<file path="src/rtl/clock_enable_gen.sv">
// Multi-channel clock-enable generator: per-channel programmable divide ratio,
// one-cycle Tick, 50%-duty Square strobe and glitch-free shadowed ratio updates.
module clock_enable_gen #(
  parameter int unsigned NUM_CH      = 4,
  parameter int unsigned CNT_W       = 27,
  parameter int unsigned DEFAULT_DIV = 2
) (
  input  logic              InputClock,
  input  logic              ResetN,
  input  logic [CNT_W-1:0]  DivValue,
  input  logic [NUM_CH-1:0] DivLoad,
  input  logic [NUM_CH-1:0] ChEnable,
  input  logic              Sync,
  output logic [NUM_CH-1:0] Tick,
  output logic [NUM_CH-1:0] Square,
  output logic [NUM_CH-1:0] Pending
);

  logic [CNT_W-1:0]  r_cnt [NUM_CH];
  logic [CNT_W-1:0]  r_act [NUM_CH];
  logic [CNT_W-1:0]  r_shd [NUM_CH];
  logic [NUM_CH-1:0] r_tick;
  logic [NUM_CH-1:0] r_square;
  logic [NUM_CH-1:0] r_pend;

  logic [CNT_W-1:0]  w_div;
  logic [CNT_W-1:0]  w_shd_nxt [NUM_CH];
  logic [NUM_CH-1:0] w_term;

  // A ratio of zero would never reach terminal count, so it is stored as one.
  assign w_div = (DivValue == '0) ? CNT_W'(1) : DivValue;

  // Shadow value as it will be after this edge, so a coincident load is adopted.
  // Terminal test uses >= so a ratio shrunk while disabled cannot strand the counter.
  always_comb begin
    for (int unsigned i = 0; i < NUM_CH; i++) begin
      w_shd_nxt[i] = DivLoad[i] ? w_div : r_shd[i];
      w_term[i]    = (r_cnt[i] >= (r_act[i] - CNT_W'(1)));
    end
  end

  always_ff @(posedge InputClock or negedge ResetN) begin
    if (!ResetN) begin
      for (int unsigned i = 0; i < NUM_CH; i++) begin
        r_cnt[i] <= '0;
        r_act[i] <= CNT_W'(DEFAULT_DIV);
        r_shd[i] <= CNT_W'(DEFAULT_DIV);
      end
      r_tick   <= '0;
      r_square <= '0;
      r_pend   <= '0;
    end else begin
      for (int unsigned i = 0; i < NUM_CH; i++) begin
        r_shd[i] <= w_shd_nxt[i];
        if (Sync) begin
          r_cnt[i]    <= '0;
          r_tick[i]   <= 1'b0;
          r_square[i] <= 1'b0;
          r_act[i]    <= w_shd_nxt[i];
          r_pend[i]   <= 1'b0;
        end else if (!ChEnable[i]) begin
          r_tick[i]   <= 1'b0;
          r_act[i]    <= w_shd_nxt[i];
          r_pend[i]   <= 1'b0;
        end else if (w_term[i]) begin
          r_cnt[i]    <= '0;
          r_tick[i]   <= 1'b1;
          r_square[i] <= ~r_square[i];
          r_act[i]    <= w_shd_nxt[i];
          r_pend[i]   <= 1'b0;
        end else begin
          r_cnt[i]    <= r_cnt[i] + CNT_W'(1);
          r_tick[i]   <= 1'b0;
          r_pend[i]   <= (w_shd_nxt[i] != r_act[i]);
        end
      end
    end
  end

  assign Tick    = r_tick;
  assign Square  = r_square;
  assign Pending = r_pend;

endmodule

</file>
<file path="config.mk">
export PLATFORM = asap7
export DESIGN_NAME = clock_enable_gen
export DESIGN_NICKNAME = d
export VERILOG_FILES = /design/src/rtl/clock_enable_gen.sv
export SDC_FILE = /design/constraint.sdc
export NUM_CORES = 1
export LEC_CHECK = 0
export BUFFER_PORTS_ARGS = -buffer_cell BUFx2_ASAP7_75t_R
export CAP_MARGIN = 0
export CORE_MARGIN = 1.5
export CORE_UTILIZATION = 30
export CORNER = BC
export CTS_BUF_LIST = BUFx8_ASAP7_75t_R
export CTS_CLUSTER_SIZE = 16
export DETAILED_ROUTE_END_ITERATION = 12
export PLACE_DENSITY = 0.54
export SYNTH_ARGS = -nofsm -noshare
export SYNTH_HDL_FRONTEND = slang
export SYNTH_SLANG_ARGS = --single-unit
</file>
<file path="constraint.sdc">
# times in ps, capacitances in fF
create_clock -name InputClock -period 1047 [get_ports InputClock]
set_input_delay 209.4 -clock InputClock [delete_from_list [all_inputs] [get_ports InputClock]]
set_output_delay 209.4 -clock InputClock [all_outputs]
set_load 3 [all_outputs]
</file>
# Word-level counts from Yosys, hierarchy flattened
# Cells that the tools add are included.
[totals] in_bits=38 ff_bits=336
[op_classes] mux=65 n_lt_le_gt_ge=4 n_reduce_logical=13 n_bitwise=4 n_eq_ne=8 n_addsub=8
[op_table] op="$mux 27" n=29
[op_table] op="$add 27x1->27 const B" n=4
[op_table] op="$ge 27x27->1" n=4
[op_table] op="$ne 27x27->1" n=4
[op_table] op="$sub 27x1->27 const B" n=4
[op_table] op="$mux 1" n=36
[op_table] op="$logic_not 27->1" n=1
[op_table] op="$reduce_bool 2->1" n=8
[op_table] op="$ne 3x1->1 const B" n=4
[op_table] op="$reduce_and 2->1" n=4
[op_table] op="$not 1->1" n=4

# Longest topological paths before layout
# Gate-level depths: netlist of run 1.
[logic_depth] depth_word=7 depth_mapped=14 ltp_nobuf=10

# Worst setup path before layout of run 1
# Ideal clock, no wire load.
[synth_path] path_kind="in2reg" from="input DivLoad[2]" to="register r_pend[2], in the netlist Pending[2]" path_stages=9 setup_slack_ps=610.2 arrival_ps=431.6 n_path_buf=1 t_required_ps=1041.8 setup_time_ps=5.2 path_cell_list="INVx1 BUFx2 OA21x2 XNOR2x2 OR4x1 OR5x1 OR5x1 OR4x1 OA21x2"
[synth_lines] element="start: declaration" line_no="11" source="input logic [NUM_CH-1:0] DivLoad,"
[synth_lines] element="end signal: indexed assignment" line_no="74" source="r_pend[i] <= (w_shd_nxt[i] != r_act[i]);"
[synth_lines] element="end: declaration" line_no="24" source="logic [NUM_CH-1:0] r_pend;"

# Worst setup path in the final report of run 1
[layout_path] from="register r_act[1] (netlist name)" to="register r_cnt[26] (netlist name)"
[layout_via] elab_chain_cells=5
[layout_rtl] element="start: declaration" line_no="20" source="logic [CNT_W-1:0] r_act [NUM_CH];"
[layout_rtl] element="start signal: indexed assignment" line_no="46" source="r_act[i] <= CNT_W'(DEFAULT_DIV);"
[layout_rtl] element="start signal: indexed assignment" line_no="59" source="r_act[i] <= w_shd_nxt[i];"
[layout_rtl] element="start signal: indexed assignment" line_no="63" source="r_act[i] <= w_shd_nxt[i];"
[layout_rtl] element="$sub 27x1->27" line_no="38" source="w_term[i] = (r_cnt[i] >= (r_act[i] - CNT_W'(1)));"
[layout_rtl] element="$ge 27x27->1" line_no="38"
[layout_rtl] element="$mux 27" line_no="65" source="end else if (w_term[i]) begin"
[layout_rtl] element="$mux 27" line_no="61" source="end else if (!ChEnable[i]) begin"
[layout_rtl] element="$mux 27" line_no="55" source="if (Sync) begin"
[layout_rtl] element="end signal: indexed assignment" line_no="72" source="r_cnt[i] <= r_cnt[i] + CNT_W'(1);"
[layout_rtl] element="end: declaration" line_no="19" source="logic [CNT_W-1:0] r_cnt [NUM_CH];"
# No other way between the ends. The select of a mux whose other input is x is not followed.
# A chain may end at the register's enable or synchronous reset.

==> run metrics, run 1 <==
outcome=completed; Worst-Margin Slew=282 ps; routed wire length=7810 um; nature of the critical path startpoint=register; row count=124; Tmin final=541 ps; Worst path slowest cell=DFFASRHQNx1; top-level port count=50; clock root cell=BUFx8; Worst EP arrival=592 ps; P_leak=189 nW; clk slew on worst S/H paths=12 ps; largest net degree at the start of global routing=91; worst-path fanout max=57; Die Y=36.6 um; chip width=36.6 um; post-CTS resize count=0; WS Path Type=reg -> reg; Routed Antenna Nets=0; drc violations=0; Initial Util=30.2%; Inst Count DP=3042; top_reg_cell synth=DFFASRHQNx1; Yosys cell types=46; die area=1340 sq um; maximum clock path buffer count=3; setup_tns=0 ps; final-report setup violation count=0; RSZ-0062 raised after global routing=false; iteration-0 DRC count of the detailed router=583; pwr dens=3140 nW/um^2; H-tree depth=2; first-pass GRT wire length=11700 um; period utilisation layout=51.7%; Crit path top cell by count=AND4x1; yosys warns=1; peak supply drop=0.00102 V; CTS buffer count=43; final non-filler cell total=3113; clock sinks=336; Slew headroom=12.0%; layout cell share with drive strength beyond 1=26.3%; gr usage total=6.77%; Worst-Skew Late Latency=67 ps; vias per inst=7.62; Post-CTS Setup Inserts=0; cell count after synthesis=2508; vias in the first global route=20300; CP max stage delay=67 ps; fin nets=2815; Hold WC Path Type=reg -> reg; drt wl/cell=2.51 um; FF+latch count, synth=336; Syn Std Cell Area=339 sq um; total gr overflow=0; Avg Cell Area, Syn=0.135 sq um; TritonCTS clock tree=built; detailed placer's ending HPWL=5680 um; post-synthesis sequential area ratio=37.5%; n_diodes=0; Critical Path Sink Type=register; DR pass1 iterations=4; final hold vios=0; MaxCap Viol Count=0; Worst Skew=4.69 ps; routed vias=23700; Final GP Congestion=0.566; Peak Freq=1850 MHz; IO Port Bufs=49; hold buffer count at CTS=0; P&R area growth vs syn=7.57%; Async SR Flop Fraction=100%; crit-path cells=AND5x2, AND4x1, AND4x1, XOR2x2, XNOR2x2, AND5x1, OA211x2, OR4x2, BUFx3, OA21x2, OAI22x1; pins over their slew limit=0; Post-DP Area=355 sq um; design area=365 sq um; Req. time, crit path=1098 ps; core area=1120 sq um
-- metal layers --
layer,vias to the layer above,share of wire (%),track usage (%),wire (um)
M3,1035,47,13.0,3700
M4,104,8.3,1.68,648
M5,0,1.7,1.02,136
M7,-,0,0,0
M2,13800,43,17.3,3330
M6,0,0,0,0
M1,8810,-,-,-
-- critical path, delay by kind of cell (launching register included) --
kind / cells / cell delay, ps
AND/OR/NAND/NOR: 5 / 200
flip-flops: 1 / 67
AO/OA/AOI/OAI: 3 / 83
XOR/XNOR: 2 / 53
buffers and inverters: 1 / 41
-- through the flow --
stage	power (mW)	utilization [%]	setup slack, ps	hold slack, ps
after floorplan	0.706	-	610	40.9
after global placement	0.743	31.6	528	43.6
after detailed placement	0.743	31.6	524	43.0
after CTS	1.15	32.4	529	43.5
after global routing	1.19	32.5	505	44.6
final	1.15	32.5	506	43.2
-- path summary, 6_finish.rpt --
kind	start	end	slack, ps	cells past startpoint
worst max-delay path	r_act[1]	r_cnt[26]	506	11
worst min-delay path	r_cnt[26]	r_cnt[26]	43	1
worst max register to register	r_act[1]	r_cnt[26]	506	11
worst min register to register	r_cnt[26]	r_cnt[26]	43	1
max in group asynchronous	ResetN	r_act[28]	687	3
min in group asynchronous	ResetN	r_cnt[62]	141	1
-- power breakdown --
group          internal (mW)  switching [mW]  total [mW]
combinational          0.146           0.139       0.286
sequential             0.399          0.0535       0.452
clock                  0.224           0.185       0.409
-- cell usage after synthesis, drive strengths merged, types with 18 or more instances --
master	number	area (sq um)
AND2	116	10.1
AND3	108	9.48
AND4	74	7.55
AND5	36	4.72
AO21	252	22.0
AO221	18	2.62
AOI21	52	6.07
BUF	171	12.9
DFFASRHQN	336	127
INV	293	12.8
NAND2	144	12.7
NOR2	113	9.89
OA21	143	14.6
OA211	43	5.02
OAI21	50	5.83
OAI22	21	3.06
OR2	49	4.29
OR3	77	6.74
OR4	50	5.12
OR5	30	3.50
XNOR2	181	29.0
XOR2	40	6.42
-- logic make-up (layout without fill, tap and decap cells) --
group / after synthesis / count (layout) / synth area share, %
AO/OA/AOI/OAI: 660 / 660 / 21.3
XOR/XNOR: 221 / 221 / 10.4
adder cells (fa/ha/maj): 8 / 8 / 0.309
buffers and inverters: 464 / 423 / 7.58
flip-flops: 336 / 336 / 37.5
other: 1 / 336 / 0.0129
AND/OR/NAND/NOR: 818 / 818 / 22.8
-- cell usage in the layout, fill, tap and decap left out, drive strengths merged --
master and instances:
MAJ 8, OAI22 21, TIEHI 336, AOI221 5
NAND3 11, OAI21 50, BUF 111, OA211 43
DFFASRHQN 336, OA222 2, NOR2 113, OA31 3
AO31 7, OA21 143, AO22 16, AND4 74
AO221 18, OR4 50, AO21 252, OA221 1
AOI21 52, XNOR2 181, NOR3 10, AND3 108
INV 312, AND5 36, AO211 5, OR3 77
OR2 49, AO222 1, OR5 30, AOI211 8
XOR2 40, NAND2 144, OA22 11, AND2 116
AOI22 8, AO32 14
-- cell type report --
cell class                 count  area, sq um
tap                          311         9.07
multi-input combinational   1707          186
clock inverter                19         1.02
fill                        5392          759
tie                          336         14.7
sequential                   336          127
inverter                     293         12.8
clock buffer                  51         8.92
timing repair buffer          60         4.93
-- registers in the layout, indices dropped and copies added (netlist names) --
register	flops
r_act	108
r_cnt	108
r_shd	108
Pending	4
Square	4
Tick	4
No activity file was read; power rests on OpenSTA's default activity.
==> run 2, diff against run 1 <==
Clock period 1047 ps to 504 ps, I/O delays scaled along.
==> run 2 against run 1 <==
  * Power grew 110%
  * Sequential share of layout area shrank 0.29 points
  * Routed wire length shrank 1.0%
  * Non-clock buffer count grew 28
==> run metrics, run 2 (same netlist as run 1, synthesis figures left out) <==
outcome=completed; Routed Antenna Nets=0; Final GP Congestion=0.566; gr usage total=6.76%; total gr overflow=0; hold buffer count at CTS=0; pins over their slew limit=0; layout cell share with drive strength beyond 1=27.1%; first-pass GRT wire length=11700 um; P&R area growth vs syn=8.49%; iteration-0 DRC count of the detailed router=569; clock sinks=336; peak supply drop=0.00221 V; period utilisation layout=87.9%; core area=1120 sq um; vias in the first global route=20600; RSZ-0062 raised after global routing=false; vias per inst=7.51; TritonCTS clock tree=built; Critical Path Sink Type=register; Worst-Skew Late Latency=68 ps; detailed placer's ending HPWL=5680 um; Die Y=36.6 um; n_diodes=0; Top Layer Used=M6; WS Path Type=reg -> reg; Peak Freq=2260 MHz; Post-CTS Setup Inserts=0; DR pass1 iterations=4; Tmin final=443 ps; final-report setup violation count=0; Hold WC Path Type=in -> async; wire length on M4=513 um; fin nets=2843; Largest regs=r_act x108, r_cnt x108, r_shd x108; clk slew on worst S/H paths=12 ps; routed wire length=7730 um; drc violations=0; IO Port Bufs=49; largest net degree at the start of global routing=77; Post-DP Area=358 sq um; nature of the critical path startpoint=register; pwr dens=6520 nW/um^2; crit-path cells=AND5x2, AND4x1, AND4x1, XOR2x2, XNOR2x2, AND5x1, OA211x2, OR4x2, BUFx3, OR4x1, OAI21x1; final hold vios=0; Worst Skew=5.39 ps; Initial Util=30.2%; chip width=36.6 um; H-tree depth=2; top-level port count=50; Slew headroom=43.8%; drt wl/cell=2.46 um; Worst EP arrival=495 ps; Req. time, crit path=555 ps; setup_tns=0 ps; post-CTS resize count=0; Crit path top cell by count=AND4x1; CP Buf/Inv Count=1; design area=368 sq um; clock root cell=BUFx8; CP delay by family, top=simple AND/OR/NAND/NOR gates; MaxCap Viol Count=0; row count=124; P_leak=192 nW; die area=1340 sq um; CP max stage delay=61 ps; Worst-Margin Slew=180 ps; routed vias=23600; wire length on M2=3410 um; M3 WL post-DR=3670 um; worst-path fanout max=18; CTS buffer count=43; Worst path slowest cell=DFFASRHQNx1; commonest cells after routing, fill and taps aside=DFFASRHQNx1 (336), TIEHIx1 (336), INVx1 (306), AO21x1 (252), XNOR2x2 (180); maximum clock path buffer count=3
[run 2: final cells by class]
type	count	area [sq um]
Multi-Input combinational cell	1707	186
Tap cell	311	9.07
Timing Repair Buffer	88	7.61
Fill cell	5412	756
Inverter	293	12.8
Clock buffer	51	8.92
Sequential cell	336	127
Clock inverter	26	1.44
Tie cell	336	14.7
[run 2: per-layer routing]
layer / vias up / GRT usage, %
M2: 13800 / 17.2
M1: 8873 / -
M5: 4 / 1.02
M3: 891 / 13.2
M4: 100 / 1.58
M7: - / 0
M6: 0 / 0
[run 2: final timing paths]
path	startpoint	cells past startpoint	end	slack [ps]
min in group InputClock	r_cnt[11]	1	r_cnt[11]	45
min	ResetN	1	r_cnt[63]	40
min reg2reg	r_cnt[11]	1	r_cnt[11]	45
max reg2reg	r_act[2]	11	r_cnt[7]	61
max in group asynchronous	ResetN	2	r_shd[82]	344
max	r_act[2]	11	r_cnt[7]	61
[run 2: power by group]
| group | switching (mW) | leakage (nW) | internal (mW) | total, mW |
|---|---|---|---|---|
| Sequential | 0.102 | 38.1 | 0.828 | 0.930 |
| Clock | 0.395 | 8.53 | 0.470 | 0.866 |
| Combinational | 0.298 | 145 | 0.307 | 0.606 |
[run 2: per-stage QoR]
step | setup WS, ps | cells | hold slack [ps] | utilization [%] | total power [mW]
2_1_floorplan | 116 | 2843 | 40.9 | - | 1.47
3_3_place_gp | 72.8 | 3071 | 45.0 | 31.8 | 1.55
3_5_place_dp | 71.7 | 3071 | 45.2 | 31.8 | 1.55
4_1_cts | 68.8 | 3148 | 33.6 | 32.7 | 2.42
5_1_grt | 50.9 | 3148 | 35.3 | 32.7 | 2.49
6_report | 60.8 | 3148 | 39.7 | 32.7 | 2.40
[run 2: worst reg2reg max path, stage delays in order (launching register included)]
cell         delay [ps]
DFFASRHQNx1          61
AND5x2               51
AND4x1               48
AND4x1               27
XOR2x2               29
XNOR2x2              25
AND5x1               18
OA211x2              32
OR4x2                55
BUFx3                41
OR4x1                34
OAI21x1               7
==> run 3, diff against run 2 <==
Settings changed: CORE_UTILIZATION 30 to 50, PLACE_DENSITY 0.54 to 0.75.
==> run 3 against run 2 <==
  * Routed wire length shrank 7.0%
  * Sequential power is essentially flat
  * Non-clock buffer count shrank 10
  * Hold slack lost 8.0 ps
  * Critical endpoint is now r_cnt[64]
==> run metrics, run 3 (same netlist as run 1, synthesis figures left out) <==
layout cell share with drive strength beyond 1=26.7%; final-report setup violation count=0; maximum clock path buffer count=3; MaxCap Viol Count=0; vias in the first global route=21500; TritonCTS clock tree=built; switch share=33.1%; combinational share of power=25.3%; drt wl/cell=2.35 um; Critical Path End=r_cnt[64]; Inst Count DP=2991; drc violations=0; core area=675 sq um; period utilisation layout=89.5%; RR Endpoint=r_cnt[64]; largest net degree at the start of global routing=94; Multi-input gate area=186 sq um; Slew headroom=28.6%; RSZ-0062 raised after global routing=false; worst-path fanout max=49; gr usage total=10.1%; die area=844 sq um; IO Port Bufs=49; Worst Reg-to-Reg Cells=11; Worst EP arrival=510 ps; routed vias=24200; n_diodes=0; clock sinks=336; Final GP Congestion=0.590; Worst-Skew Late Latency=67 ps; CTS buffer count=42; Req. time, crit path=563 ps; Psw=0.783 mW; routed wire length=7190 um; peak supply drop=0.00290 V; row count=96; DR pass1 iterations=4; pins over their slew limit=0; detailed placer's ending HPWL=5310 um; Worst-Margin Slew=229 ps; Worst Skew=5.23 ps; Die Y=29.1 um; H-tree depth=2; Critical Path Sink Type=register; WS Path Type=reg -> reg; nature of the critical path startpoint=register; register share of total power=39.4%; CP Launch Point=r_act[54]; chip width=29.1 um; iteration-0 DRC count of the detailed router=710; Clock power frac=35.3%; outcome=completed; post-CTS resize count=0; Initial Util=50.3%; register area=127 sq um; r2r setup slk=53 ps; Pint=1.58 mW; Hold WC Path Type=in -> async; P_leak=190 nW; Routed Antenna Nets=0; commonest cells after routing, fill and taps aside=DFFASRHQNx1 (336), TIEHIx1 (336), INVx1 (308), AO21x1 (252), XNOR2x2 (180); final hold vios=0; pwr dens=6490 nW/um^2; design area=365 sq um; hold buffer count at CTS=0; Tmin final=451 ps; final non-filler cell total=3064; Largest regs=r_act x108, r_cnt x108, r_shd x108; Post-DP Area=355 sq um; clk slew on worst S/H paths=12 ps; fin util=54.0%; Post-CTS Setup Inserts=0; Total Power=2.37 mW; first-pass GRT wire length=11200 um; vias per inst=7.90; top-level port count=50; FF-to-FF Start=r_act[54]; P&R area growth vs syn=7.40%; total gr overflow=0; Fillers=3335; fin nets=2832; setup_tns=0 ps; clock root cell=BUFx8; Peak Freq=2220 MHz
==> run 3: changes by cell type in the layout (fill, tap and decap cells not counted), sizes merged <==
cell	delta
BUF	-12
INV	-2
==> run 3: worst max-delay path, stage by stage, from the launching register on <==
cell and delay, ps:
DFFASRHQNx1 60, AND3x1 55, AND5x2 55, XNOR2x2 30, XNOR2x2 25, OR4x1 29
OR3x1 21, OR4x1 26, OA211x2 28, BUFx6f 19, OA211x2 52, AO21x1 17
==> run 3: how the worst min path moves through the flow <==
stage / cells after the start / end / startpoint / slack (ps)
5_1_grt: 1 / Tick[0] / ResetN / 27
3_5_place_dp: 1 / r_cnt[26] / r_cnt[26] / 42
2_1_floorplan: 1 / r_cnt[26] / r_cnt[26] / 41
3_3_place_gp: 1 / r_cnt[26] / r_cnt[26] / 42
6_report: 1 / Tick[0] / ResetN / 32
4_1_cts: 1 / Tick[0] / ResetN / 27
==> run 3: cell type report <==
class                      count  share of cell area (%)
multi-input combinational   1707                    51.1
clock inverter                24                   0.360
inverter                     293                    3.52
sequential                   336                    34.9
timing repair buffer          78                    1.77
tie                          336                    4.03
tap                          241                    1.93
clock buffer                  49                    2.35
==> run 3: routing by layer <==
| layer | GRT usage, % | wire (um) | up-vias |
|---|---|---|---|
| M2 | 24.6 | 2590 | 13700 |
| M7 | 0 | 0 | - |
| M5 | 1.49 | 134 | 5 |
| M3 | 21.0 | 3650 | 1492 |
| M1 | - | - | 8848 |
| M6 | 0 | 4 | 0 |
| M4 | 2.14 | 812 | 128 |
==> run 3: power groups by stage <==
stage / Combinational [mW] / Sequential (mW) / Clock [mW]
floorplan: 0.575 / 0.892 / 0
finish: 0.598 / 0.933 / 0.836
global placement: 0.584 / 0.944 / 0
global route: 0.622 / 0.938 / 0.873
detailed placement: 0.592 / 0.947 / 0
CTS: 0.594 / 0.932 / 0.840
==> run 3: metrics by stage <==
step,setup slack (ps),hold slack (ps)
5_1_grt,44.4,27.4
2_1_floorplan,116,40.9
4_1_cts,59.2,27.2
6_report,53.1,31.7
3_3_place_gp,68.2,42.5
3_5_place_dp,63.4,42.3
